`config.mk`:
```
export PLATFORM = asap7
export DESIGN_NAME = input_sequencer
export DESIGN_NICKNAME = d
export VERILOG_FILES = /design/src/rtl/input_sequencer.sv
export SDC_FILE = /design/constraint.sdc
export NUM_CORES = 1
export LEC_CHECK = 0
export ABC_CLOCK_PERIOD_IN_PS = 630
export BUFFER_PORTS_ARGS = -buffer_cell BUFx3_ASAP7_75t_R
export CORE_MARGIN = 2
export CORE_UTILIZATION = 50
export CORNER = WC
export CTS_BUF_LIST = BUFx2_ASAP7_75t_R BUFx4_ASAP7_75t_R BUFx8_ASAP7_75t_R
export CTS_CLUSTER_DIAMETER = 15
export DETAILED_ROUTE_END_ITERATION = 12
export HOLD_SLACK_MARGIN = 3.0
export PLACE_DENSITY = 0.73
export SYNTH_ARGS = -nofsm -noshare
export SYNTH_HDL_FRONTEND = slang
export SYNTH_SLANG_ARGS = --single-unit
```
`constraint.sdc`:
```
# times in ps, capacitances in fF
create_clock -name clk -period 630 [get_ports clk]
set_input_delay 126 -clock clk [delete_from_list [all_inputs] [get_ports clk]]
set_output_delay 126 -clock clk [all_outputs]
set_load 10 [all_outputs]
```
`src/rtl/input_sequencer.sv`:
```
// Operator front end for picoMIPS: debounces sw8, captures X1/Y1 from sws,
// launches the cpu and holds its result for the number display.
module input_sequencer #(
  parameter int n          = 8,
  parameter int DEB_CYCLES = 250000,
  parameter int TIMEOUT    = 1024
) (
  input  logic         clk,
  input  logic         reset,
  input  logic         sw8,
  input  logic [n-1:0] sws,
  input  logic         cpu_done,
  input  logic [n-1:0] cpu_result,
  output logic [n-1:0] x_out,
  output logic [n-1:0] y_out,
  output logic         start,
  output logic [n-1:0] display,
  output logic [1:0]   phase,
  output logic         err
);

  localparam int DW = $clog2(DEB_CYCLES + 1);
  localparam int TW = $clog2(TIMEOUT + 1);

  localparam logic [1:0] WAIT_X = 2'd0;
  localparam logic [1:0] WAIT_Y = 2'd1;
  localparam logic [1:0] RUN    = 2'd2;
  localparam logic [1:0] SHOW   = 2'd3;

  logic [1:0]    sync_pipe;
  logic          sw8_db, sw8_db_q;
  logic [DW-1:0] deb_cnt;
  logic [TW-1:0] run_cnt;
  logic [1:0]    state;
  logic          press;

  wire sw8_s = sync_pipe[1];

  assign press = sw8_db & ~sw8_db_q;
  assign phase = state;

  // Debouncer: the synchronised level must disagree with the accepted level
  // for DEB_CYCLES consecutive cycles before it is taken.
  always_ff @(posedge clk) begin
    if (reset) begin
      sync_pipe <= '0;
      sw8_db    <= 1'b0;
      sw8_db_q  <= 1'b0;
      deb_cnt   <= '0;
    end else begin
      sync_pipe <= {sync_pipe[0], sw8};
      sw8_db_q  <= sw8_db;
      if (sw8_s == sw8_db) begin
        deb_cnt <= '0;
      end else if (deb_cnt == DW'(DEB_CYCLES - 1)) begin
        sw8_db  <= sw8_s;
        deb_cnt <= '0;
      end else begin
        deb_cnt <= deb_cnt + 1'b1;
      end
    end
  end

  always_ff @(posedge clk) begin
    if (reset) begin
      state   <= WAIT_X;
      x_out   <= '0;
      y_out   <= '0;
      start   <= 1'b0;
      display <= '0;
      err     <= 1'b0;
      run_cnt <= '0;
    end else begin
      start <= 1'b0;
      case (state)
        WAIT_X: if (press) begin
          x_out <= sws;
          err   <= 1'b0;
          state <= WAIT_Y;
        end
        WAIT_Y: if (press) begin
          y_out   <= sws;
          start   <= 1'b1;
          run_cnt <= '0;
          state   <= RUN;
        end
        // cpu_done is checked first so it wins over a coincident timeout
        RUN: begin
          if (cpu_done) begin
            display <= cpu_result;
            state   <= SHOW;
          end else if (run_cnt == TW'(TIMEOUT - 1)) begin
            err   <= 1'b1;
            state <= SHOW;
          end else begin
            run_cnt <= run_cnt + 1'b1;
          end
        end
        default: if (press) state <= WAIT_X;
      endcase
    end
  end

endmodule

```
; ---- Word level (Yosys, flattened, before mapping)
; Cells that the tools add are included.
[totals]
register_bits = 61
latch_bits = 0
mem_bits_rw = 0
rom_bits = 0
inputBits = 20
output_inout_bits = 28
n_memories = 0
[op_classes]
n_addsub = 2
multipliers = 0
n_div = 0
magnitude_cmp = 0
n_eq_ne = 11
n_shift = 0
mux = 15
bitwise_logic = 4
reduce_logical = 13
[op_table]
columns = cell, count
row1 = 11-bit two-way mux, 3
row2 = 11-bit one-hot mux with 2 select lines, 1
row3 = 18-bit by 1-bit adder with 18-bit output (second input constant), 1
row4 = 18-bit == test (second input constant), 1
row5 = 4-bit AND reduction, 3
row6 = 11-bit by 1-bit adder with 11-bit output (second input constant), 1
row7 = 11-bit by 10-bit == test with 1-bit output (second input constant), 1
row8 = 2-bit two-way mux, 5
row9 = 2-bit inequality test (second input constant), 5
row10 = 2-bit AND reduction, 4
row11 = 2-bit one-hot mux with 3 select lines, 1
row12 = 2-bit nonzero test, 3
row13 = 1-bit two-way mux, 4
row14 = 3-bit inequality test (second input constant), 1
row15 = 1-bit NOT, 3
row16 = 3-bit OR reduction, 1
row17 = 2-bit by 1-bit == test with 1-bit output (second input constant), 1
row18 = 2-bit == test (second input constant), 1
row19 = 2-bit zero test, 1
row20 = 1-bit one-hot mux with 2 select lines, 1
row21 = 2-bit OR reduction, 1
row22 = 1-bit AND, 1
row23 = 1-bit == test, 1

; ---- Logic depth before layout (Yosys ltp)
; Gate-level depths: netlist (run 1).
[depth]
depth_word = 4
depth_mapped = 7
ltp_nobuf = 5

; ---- Least setup slack after synthesis (run 1)
; OpenSTA, ideal clock, no wires.
[synth_path]
kind = register to register
start = reg deb_cnt[0]
end = reg deb_cnt[17]
setup_ps = 27.5
t_arrival_ps = 452.5
slack_ps = 150.0
stages_incl_launch_ff = 7
path_buffers = 1
path_cell_list = DFFHQNx1 -> OR4x1 -> BUFx6f -> OR5x2 -> OR5x1 -> XOR2x2 -> AND2x4
[synth_via]
elab_chain_len = 2
elab_cells_between_ends = 3
cone_classes = add/sub: 1 / eq/ne: 1 / reduce/logical: 1
[synth_rtl]
columns = item, line_no
row1 = start: declaration, 32  ; logic [DW-1:0] deb_cnt;
row2 = start signal: assignment, 59  ; deb_cnt <= deb_cnt + 1'b1;
row3 = branches (longest 2 deep; another with 18-bit by 1-bit adder with 18-bit output), --
; Parallel ways; which one is timed is not known.
; A chain may end at the register's enable or synchronous reset.

; ---- Final worst setup path (run 1)
; Ends and elaborated chain as after synthesis.

==> impl_metrics.env, run 1 <==
export IMPL_outcome="finished, final reports clean"
export IMPL_postCtsSetupRepairBufs=0
export IMPL_routed_via_density=6.48
export IMPL_tns_ps=0
export IMPL_timing_final_hold_violations=0
export IMPL_largest_net_degree_at_the_start_of_global_routing=21
export IMPL_post_drt_wl_per_cell_um=1.75
export IMPL_max_buffers_root_to_sink=2
export IMPL_placement_cell_area_um2=44.2
export IMPL_die_h_um=13.1
export IMPL_core_area_um2=80.4
export IMPL_synth_lib_cells_used_distinct=31
export IMPL_worst_path_buf_inv=0
export IMPL_grt_setup_unrepaired="no"
export IMPL_first_pass_iters=3
export IMPL_timing_startpoint_of_the_critical_path="deb_cnt[0]"
export IMPL_final_net_count=366
export IMPL_initialDrtViolationCount=108
export IMPL_p_leak_nw=647
export IMPL_maximum_vdd_ir_drop_mv=0.827
export IMPL_finalClockSkew_ps=9.74
export IMPL_syn_avg_cell_area_um2=0.125
export IMPL_pwr_share_clk_pct=37.8
export IMPL_synth_seq_cells=61
export IMPL_gr_total_overflow=0
export IMPL_swShare_pct=22.6
export IMPL_post_synth_instance_area_um2=41.5
export IMPL_m4_length_um=59
export IMPL_detailroute_wirelength_m3_um=343
export IMPL_final_period_utilization_pct=79.8
export IMPL_die_width_um=13.1
export IMPL_switching_pwr_mw=0.0345
export IMPL_drtAntennaViolNets=0
export IMPL_utilization_pct=56.8
export IMPL_total_nets_after_synthesis=352
export IMPL_antenna_diode_count=0
export IMPL_gpl_final_weighted_congestion=0.541
export IMPL_maxCapViolCount=0
export IMPL_timing_hold_worst_start="sw8"
export IMPL_route_vias_total=2697
export IMPL_worst_setup_hold_path_clk_slew_ps=47
export IMPL_layout_area_overhead_vs_synth_pct=9.95
export IMPL_number_of_max_slew_violations_in_the_final_report=0
export IMPL_slew_limit_headroom_pct=53.2
export IMPL_post_cts_resized_instances=0
export IMPL_port_buffers=47
export IMPL_cp_top_delay_family="simple AND/OR/NAND/NOR gates"
export IMPL_layout_cells_most_common="DFFHQNx1"
export IMPL_postSynthCellCount=332
export IMPL_grt_util_all_layers_pct=5.40
export IMPL_fin_worst_hold_slack_ps=54.0
export IMPL_worst_endpoint_required_ps=702
export IMPL_cp_slowest_cell="DFFHQNx1"
export IMPL_final_cell_area_um2=45.6
export IMPL_cts_root_buf="BUFx2"
export IMPL_clock_tree_sinks=61
export IMPL_first_global_vias=2661
export IMPL_grt_first_pass_wirelength_mm=1.21
export IMPL_yosys_warnings=1
export IMPL_internal_power_mw=0.117
export IMPL_report_final_setup_viol=0
export IMPL_totalWireLength_um=729
export IMPL_detail_route_drc_violations=0
export IMPL_cp_max_fo=8
export IMPL_cts_inserted_buffers=9
export IMPL_detailedPlacementHpwl_um=529
export IMPL_cts_max_level=3
export IMPL_cts_tree="built"
export IMPL_initial_standard_cell_utilization_of_the_core_pct=51.6
export IMPL_route_layer_m2_wl_um=286
export IMPL_highest_count_cells_in_the_layout_ignoring_fill_and_taps="DFFHQNx1, BUFx3, INVx1, OA211x2, NAND2x1"
export IMPL_critPathArrivalTime_ps=575
export IMPL_clkLatencyLatePin_ps=95
export IMPL_placementRows=33
export IMPL_max_clock_freq_mhz=1990
export IMPL_floorplan_io_pins=48
export IMPL_startpoint_type="flop"
export IMPL_rr_startpoint="deb_cnt[0]"
export IMPL_final_layout_size_suffix_gt1_share_pct=36.3
export IMPL_worstPathCellList="OR4x1, OR5x2, OR5x1, XOR2x2, AND2x4"
export IMPL_cts_hold_buffers=0
export IMPL_setup_worst_path_end_class="flop"
export IMPL_seq_power_share_pct=59.1
export IMPL_combPwrFrac_pct=3.1
export IMPL_power_per_cell_area_mw_per_mm2=3340
export IMPL_worst_path_largest_cell_delay_ps=111
export IMPL_tightest_slew_ps=150
export IMPL_synth_area_top_cells="DFFHQNx1, OA211x2, BUFx2"
export IMPL_synthDominantCellAreaShare_pct=42.9
export IMPL_library_cell_occupying_the_most_area_in_the_post_synthesis_netlist="DFFHQNx1"
export IMPL_layout_min_cycle_time_ps=503
export IMPL_min_path_type="in2reg"
export IMPL_dieArea_um2=172
export IMPL_critPathKind="reg2reg"
export IMPL_synth_seq_area_share_pct=42.9
## synthesized netlist by cell type
cell	n
NAND2x1	26
XOR2x2	5
AO33x2	1
INVx1	45
OR3x1	14
OR2x2	13
BUFx6f	1
NOR2x1	6
OR5x1	4
AOI211x1	1
AND3x1	18
AO22x1	1
AOI21x1	7
AO21x1	16
DFFHQNx1	61
AO32x1	2
AOI22x1	1
OA21x2	3
OR2x4	2
OR5x2	1
AND2x4	2
INVx2	2
OAI21x1	6
AND2x2	5
OA211x2	29
AO221x1	1
BUFx3	3
OR4x1	11
BUFx2	42
AND5x1	2
AND4x1	1
## sequential cells by signal, indices dropped and copies added, names as in the netlist
register	count
run_cnt	11
sw8_db_q	1
display	8
y_out	8
deb_cnt	18
sw8_db	1
err	1
sync_pipe	2
start	1
phase	2
x_out	8
## power groups by stage
stage	Clock, mW	Sequential, mW	Combinational [mW]
floorplan	0	0.0939	0.00259
global placement	0	0.0939	0.00478
detailed placement	0	0.0939	0.00481
CTS	0.0582	0.0899	0.00481
global route	0.0615	0.0899	0.00505
finish	0.0576	0.0899	0.00477
## per-stage QoR
step	setup WS [ps]	std cells	power (mW)
CTS	127	416	0.153
global placement	143	401	0.0987
floorplan	150	332	0.0965
detailed placement	135	401	0.0987
finish	127	416	0.152
global route	117	416	0.157
## final timing paths
check                               endpoint  slack (ps)  cells after the start
worst min-delay path            sync_pipe[0]          54                      2
worst max-delay path             deb_cnt[17]         127                      5
worst min register to register  sync_pipe[1]          73                      1
worst max register to register   deb_cnt[17]         127                      5
## layout make-up
type                    instances  area, µm²
repair buffers                 49       4.26
multi-input cells             178       18.1
well taps                      66       1.92
clock buffers                  12       1.18
flip-flops and latches         61       17.8
inverters                      47       2.08
fillers                       460       34.7
clock inverters                 3      0.233
## kinds of logic after synthesis
| family | count (synthesis) | synth area share (%) |
|---|---|---|
| AND/OR/NAND/NOR | 105 | 23.5 |
| buffers and inverters | 93 | 13.4 |
| AO/OA/AOI/OAI | 68 | 18.3 |
| flip-flops | 61 | 42.9 |
| XOR/XNOR | 5 | 1.93 |
## routing by layer
| metal | global-route usage [%] | up-vias | part of all wire (%) |
|---|---|---|---|
| M1 | - | 1119 | - |
| M2 | 11.4 | 1423 | 39 |
| M3 | 10.3 | 114 | 47 |
| M4 | 2.92 | 41 | 8.1 |
| M5 | 1.84 | 0 | 5.2 |
| M6 | 0 | 0 | 0 |
| M7 | 0 | - | 0 |
(Power assumes the default switching activity.)
==> run 2: changes to the inputs <==
Settings changed: ABC_CLOCK_PERIOD_IN_PS 630 to 470.
Clock period 630 ps to 470 ps, I/O delays scaled along.
==> run 2 against run 1 <==
Compared with the run above:
- clock skew down 0.81 ps
- register-to-register slack got worse by 100 ps
- clock power up 15%
- wire length shrank 1.4%
- sequential cell count unchanged
- die area stayed put
- hold slack got worse by 33 ps
- highest routed layer unchanged
- first-iteration DRC count decreased by 13%
- critical path depth is the same
==> impl_metrics.env, run 2 (same netlist as run 1, synthesis figures left out) <==
export IMPL_worst_setup_hold_path_clk_slew_ps=49
export IMPL_grt_first_pass_wirelength_mm=1.15
export IMPL_die_h_um=13.1
export IMPL_final_layout_size_suffix_gt1_share_pct=39.4
export IMPL_final_period_utilization_pct=94.7
export IMPL_max_buffers_root_to_sink=2
export IMPL_critPathKind="reg2reg"
export IMPL_largest_net_degree_at_the_start_of_global_routing=24
export IMPL_die_width_um=13.1
export IMPL_route_layer_m2_wl_um=290
export IMPL_combPwrFrac_pct=3.4
export IMPL_detailroute_wirelength_m3_um=321
export IMPL_largestRegisters="deb_cnt x18, run_cnt x11"
export IMPL_maximum_vdd_ir_drop_mv=1.10
export IMPL_port_buffers=47
export IMPL_postCtsSetupRepairBufs=0
export IMPL_initialDrtViolationCount=94
export IMPL_initial_standard_cell_utilization_of_the_core_pct=51.6
export IMPL_detailedPlacementHpwl_um=530
export IMPL_design_power_total_mw=0.193
export IMPL_setup_worst_path_end_class="flop"
export IMPL_finalClockSkew_ps=8.92
export IMPL_route_vias_total=2734
export IMPL_cts_root_buf="BUFx2"
export IMPL_cts_inserted_buffers=9
export IMPL_cts_max_level=3
export IMPL_m4_length_um=66
export IMPL_timing_final_hold_violations=0
export IMPL_clock_tree_sinks=61
export IMPL_swShare_pct=24.2
export IMPL_regMostFlops="deb_cnt"
export IMPL_report_final_setup_viol=0
export IMPL_max_clock_freq_mhz=2250
export IMPL_power_per_cell_area_mw_per_mm2=4140
export IMPL_largest_reg_flops=18
export IMPL_layout_min_cycle_time_ps=445
export IMPL_placementRows=33
export IMPL_routed_via_density=6.30
export IMPL_layout_cells_most_common="DFFHQNx1"
export IMPL_seq_power_share_pct=62.4
export IMPL_pwr_share_clk_pct=34.2
export IMPL_totalWireLength_um=719
export IMPL_min_path_type="in2reg"
export IMPL_cts_tree="built"
export IMPL_first_global_vias=2531
export IMPL_outcome="finished, final reports clean"
export IMPL_startpoint_type="flop"
export IMPL_grt_util_all_layers_pct=5.23
export IMPL_tightest_slew_ps=132
export IMPL_final_cell_area_um2=46.6
export IMPL_worstPathCellList="OR4x1, OR5x2, OR5x1, XOR2x2, AND2x4"
export IMPL_cp_max_fo=5
export IMPL_core_area_um2=80.4
export IMPL_final_net_count=383
export IMPL_worst_endpoint_required_ps=544
export IMPL_drtAntennaViolNets=0
export IMPL_detail_route_drc_violations=0
export IMPL_gr_total_overflow=0
export IMPL_maxCapViolCount=0
export IMPL_layout_area_overhead_vs_synth_pct=12.3
export IMPL_highest_count_cells_in_the_layout_ignoring_fill_and_taps="DFFHQNx1, BUFx3, INVx1, BUFx2, OA211x2"
export IMPL_switching_pwr_mw=0.0466
export IMPL_slew_limit_headroom_pct=58.8
export IMPL_grt_setup_unrepaired="no"
export IMPL_post_cts_resized_instances=0
export IMPL_dieArea_um2=172
export IMPL_placement_cell_area_um2=45.4
export IMPL_cp_slowest_cell="OR5x2"
export IMPL_number_of_max_slew_violations_in_the_final_report=0
export IMPL_first_pass_iters=4
export IMPL_antenna_diode_count=0
export IMPL_p_leak_nw=667
export IMPL_internal_power_mw=0.146
export IMPL_clkLatencyLatePin_ps=94
export IMPL_gpl_final_weighted_congestion=0.559
export IMPL_floorplan_io_pins=48
export IMPL_post_drt_wl_per_cell_um=1.66
export IMPL_worst_path_largest_cell_delay_ps=102
export IMPL_critPathArrivalTime_ps=519
export IMPL_cts_hold_buffers=0
## run 2: worst paths after layout
kind | from | endpoint | slack [ps] | cells after the start
setup reg to reg | deb_cnt[11] | deb_cnt[17] | 25 | 5
hold / removal | sw8 | sync_pipe[0] | 20 | 2
setup / recovery | deb_cnt[11] | deb_cnt[17] | 25 | 5
hold reg to reg | sync_pipe[0] | sync_pipe[1] | 75 | 1
## run 2: metrics by stage
step	std cells	worst slack, ps	hold slack, ps	setup TNS (ps)	utilization [%]
after floorplan	332	-1.33	71.7	-1.33	-
after global placement	418	33.3	74.5	0	56.5
after detailed placement	418	30.8	73.9	0	56.5
after CTS	434	25.2	17.2	0	58.0
after global routing	434	14.9	9.77	0	58.0
final	434	24.8	20.5	0	58.0
## run 2: power by group through the flow
stage / clock network, mW / registers (mW) / logic [mW]
floorplan: 0 / 0.126 / 0.00332
global placement: 0 / 0.126 / 0.00652
detailed placement: 0 / 0.126 / 0.00655
CTS: 0.0669 / 0.120 / 0.00655
global route: 0.0713 / 0.120 / 0.00681
finish: 0.0661 / 0.120 / 0.00650
## run 2: cell type report
class	count	area [µm²]
clock buffer	12	0.875
clock inverter	4	0.292
fill	434	33.8
inverter	47	2.08
multi-input combinational	178	18.1
sequential	61	17.8
tap	66	1.92
timing repair buffer	66	5.50
## run 2: routing by layer
metal,GRT usage (%),vias up,part of all wire [%]
M6,0,0,0
M5,2.17,0,5.6
M4,3.04,37,9.2
M1,-,1154,-
M7,0,-,0
M3,9.38,113,45
M2,11.3,1430,40
## run 2: worst max-delay path, delay by kind of cell (launching register included)
kind,cells,cell delay [ps]
flip-flops,1,88
AND/OR/NAND/NOR,4,282
XOR/XNOR,1,56
==> run 3: changes to the inputs <==
Settings changed: ABC_CLOCK_PERIOD_IN_PS 470 to 550, CTS_CLUSTER_SIZE set to 28.
Clock period 470 ps to 550 ps, I/O delays scaled along.
==> run 3 against run 2 <==
Compared with the run above:
- count of clock-buffer cells in the layout did not move
- utilization fell by 1.1 points
- worst setup slack improved by 46 ps
- final cell count fell by 3.5%
- sequential share of layout area rose by 0.77 points
- fmax fell by 7.1%
- sequential cell count did not move
- register-to-register slack improved by 46 ps
- wire length fell by 1.1%
- hold slack improved by 19 ps
- critical path type unchanged
- largest cell class unchanged
==> impl_metrics.env, run 3 (same netlist as run 1, synthesis figures left out) <==
export IMPL_global_route_peak_usage_layer="M2"
export IMPL_initialDrtViolationCount=66
export IMPL_cp_top_delay_family="simple AND/OR/NAND/NOR gates"
export IMPL_final_net_count=368
export IMPL_power_per_cell_area_mw_per_mm2=3720
export IMPL_port_buffers=47
export IMPL_die_width_um=13.1
export IMPL_core_area_um2=80.4
export IMPL_antenna_diode_count=0
export IMPL_cp_max_fo=5
export IMPL_die_h_um=13.1
export IMPL_slew_limit_headroom_pct=59.0
export IMPL_dieArea_um2=172
export IMPL_floorplan_io_pins=48
export IMPL_highest_count_cells_in_the_layout_ignoring_fill_and_taps="DFFHQNx1, BUFx3, INVx1, OA211x2, NAND2x1"
export IMPL_largest_net_degree_at_the_start_of_global_routing=24
export IMPL_detailroute_wirelength_m3_um=320
export IMPL_worst_endpoint_required_ps=621
export IMPL_worst_path_buf_inv=0
export IMPL_report_final_setup_viol=0
export IMPL_cts_root_buf="BUFx2"
export IMPL_grtUsagem2_pct=11.5
export IMPL_fin_worst_hold_slack_ps=39.3
export IMPL_final_cell_area_um2=45.7
export IMPL_largest_reg_flops=18
export IMPL_timing_startpoint_of_the_critical_path="deb_cnt[9]"
export IMPL_cts_hold_buffers=0
export IMPL_largestRegisters="deb_cnt x18, run_cnt x11"
export IMPL_cts_inserted_buffers=9
export IMPL_filler_cell_count=415
export IMPL_placementRows=33
export IMPL_layout_min_cycle_time_ps=479
export IMPL_storage_element_area_um2=17.8
export IMPL_clkLatencyLatePin_ps=94
export IMPL_maximum_vdd_ir_drop_mv=0.922
export IMPL_placement_cell_area_um2=44.3
export IMPL_startpoint_type="flop"
export IMPL_grt_setup_unrepaired="no"
export IMPL_multi_input_comb_area_um2=18.1
export IMPL_routed_via_density=6.47
export IMPL_timing_final_hold_violations=0
export IMPL_critPathKind="reg2reg"
export IMPL_final_period_utilization_pct=87.1
export IMPL_post_drt_wl_per_cell_um=1.70
export IMPL_finalClockSkew_ps=10.0
export IMPL_min_path_type="in2reg"
export IMPL_gr_total_overflow=0
export IMPL_final_layout_size_suffix_gt1_share_pct=36.8
export IMPL_gpl_final_weighted_congestion=0.540
export IMPL_setup_worst_path_end_class="flop"
export IMPL_cts_tree="built"
export IMPL_number_of_max_slew_violations_in_the_final_report=0
export IMPL_post_cts_resized_instances=0
export IMPL_max_clock_freq_mhz=2090
export IMPL_worst_path_largest_cell_delay_ps=109
export IMPL_detail_route_drc_violations=0
export IMPL_layout_cells_most_common="DFFHQNx1"
export IMPL_grt_first_pass_wirelength_mm=1.16
export IMPL_worst_setup_hold_path_clk_slew_ps=45
export IMPL_detailedPlacementHpwl_um=519
export IMPL_regMostFlops="deb_cnt"
export IMPL_global_route_usage_m3_pct=9.27
export IMPL_route_vias_total=2713
export IMPL_max_buffers_root_to_sink=2
export IMPL_initial_standard_cell_utilization_of_the_core_pct=51.6
export IMPL_first_global_vias=2544
export IMPL_clock_tree_sinks=61
export IMPL_maxCapViolCount=0
export IMPL_postCtsSetupRepairBufs=0
export IMPL_global_route_usage_m4_pct=3.18
export IMPL_p_leak_nw=648
export IMPL_route_layer_m2_wl_um=282
export IMPL_critPathArrivalTime_ps=551
export IMPL_cts_max_level=3
export IMPL_first_pass_iters=4
export IMPL_drtAntennaViolNets=0
export IMPL_totalWireLength_um=711
export IMPL_worstPathCellList="OR4x1, OR5x2, OR5x1, XOR2x2, AND2x4"
export IMPL_tns_ps=0
export IMPL_m4_length_um=62
export IMPL_tightest_slew_ps=131
export IMPL_rr_startpoint="deb_cnt[9]"
export IMPL_layout_area_overhead_vs_synth_pct=10.1
export IMPL_timing_hold_worst_start="sw8"
export IMPL_grt_util_all_layers_pct=5.29
export IMPL_cp_slowest_cell="DFFHQNx1"
export IMPL_outcome="finished, final reports clean"
## run 3: cell count changes in the layout (fill, tap and decap cells not counted), sizes merged
cell,previous run,this run
BUF,78,63
## run 3: layout make-up
cell class	count	area share [%]
clock inverter	4	0.575
sequential	61	38.9
multi-input combinational	178	39.7
timing repair buffer	51	9.64
tap	66	4.21
inverter	47	4.56
clock buffer	12	2.36
## run 3: metrics by stage
stage	setup slack, ps	cells	total power [mW]	util (%)
6_report	70.9	419	0.170	56.8
5_1_grt	62.3	419	0.175	56.8
4_1_cts	73.3	419	0.171	56.8
3_5_place_dp	81.5	403	0.113	55.2
3_3_place_gp	87.9	403	0.113	55.2
2_1_floorplan	70.0	332	0.110	-
## run 3: power breakdown
part | total [mW] | internal, mW | switching [mW]
Combinational | 0.00540 | 0.00250 | 0.00243
Clock | 0.0616 | 0.0255 | 0.0360
Sequential | 0.103 | 0.103 | 0.000155
Total | 0.170 | 0.131 | 0.0386
## run 3: per-layer routing
layer / up-vias / part of all wire (%)
M2: 1426 / 40
M3: 117 / 45
M1: 1124 / -
M6: 0 / 0
M4: 46 / 8.7
M5: 0 / 6.3
M7: - / 0
## run 3: worst paths after layout
check                       to  slack (ps)  cells past startpoint
hold reg to reg   sync_pipe[1]          73                      1
hold / removal    sync_pipe[0]          39                      2
setup reg to reg   deb_cnt[17]          71                      5
setup / recovery   deb_cnt[17]          71                      5
## run 3: worst register-to-register path: stages, from the launching register on
cell and delay, ps:
DFFHQNx1 109, OR4x1 77, OR5x2 103, OR5x1 87
XOR2x2 57, AND2x4 26
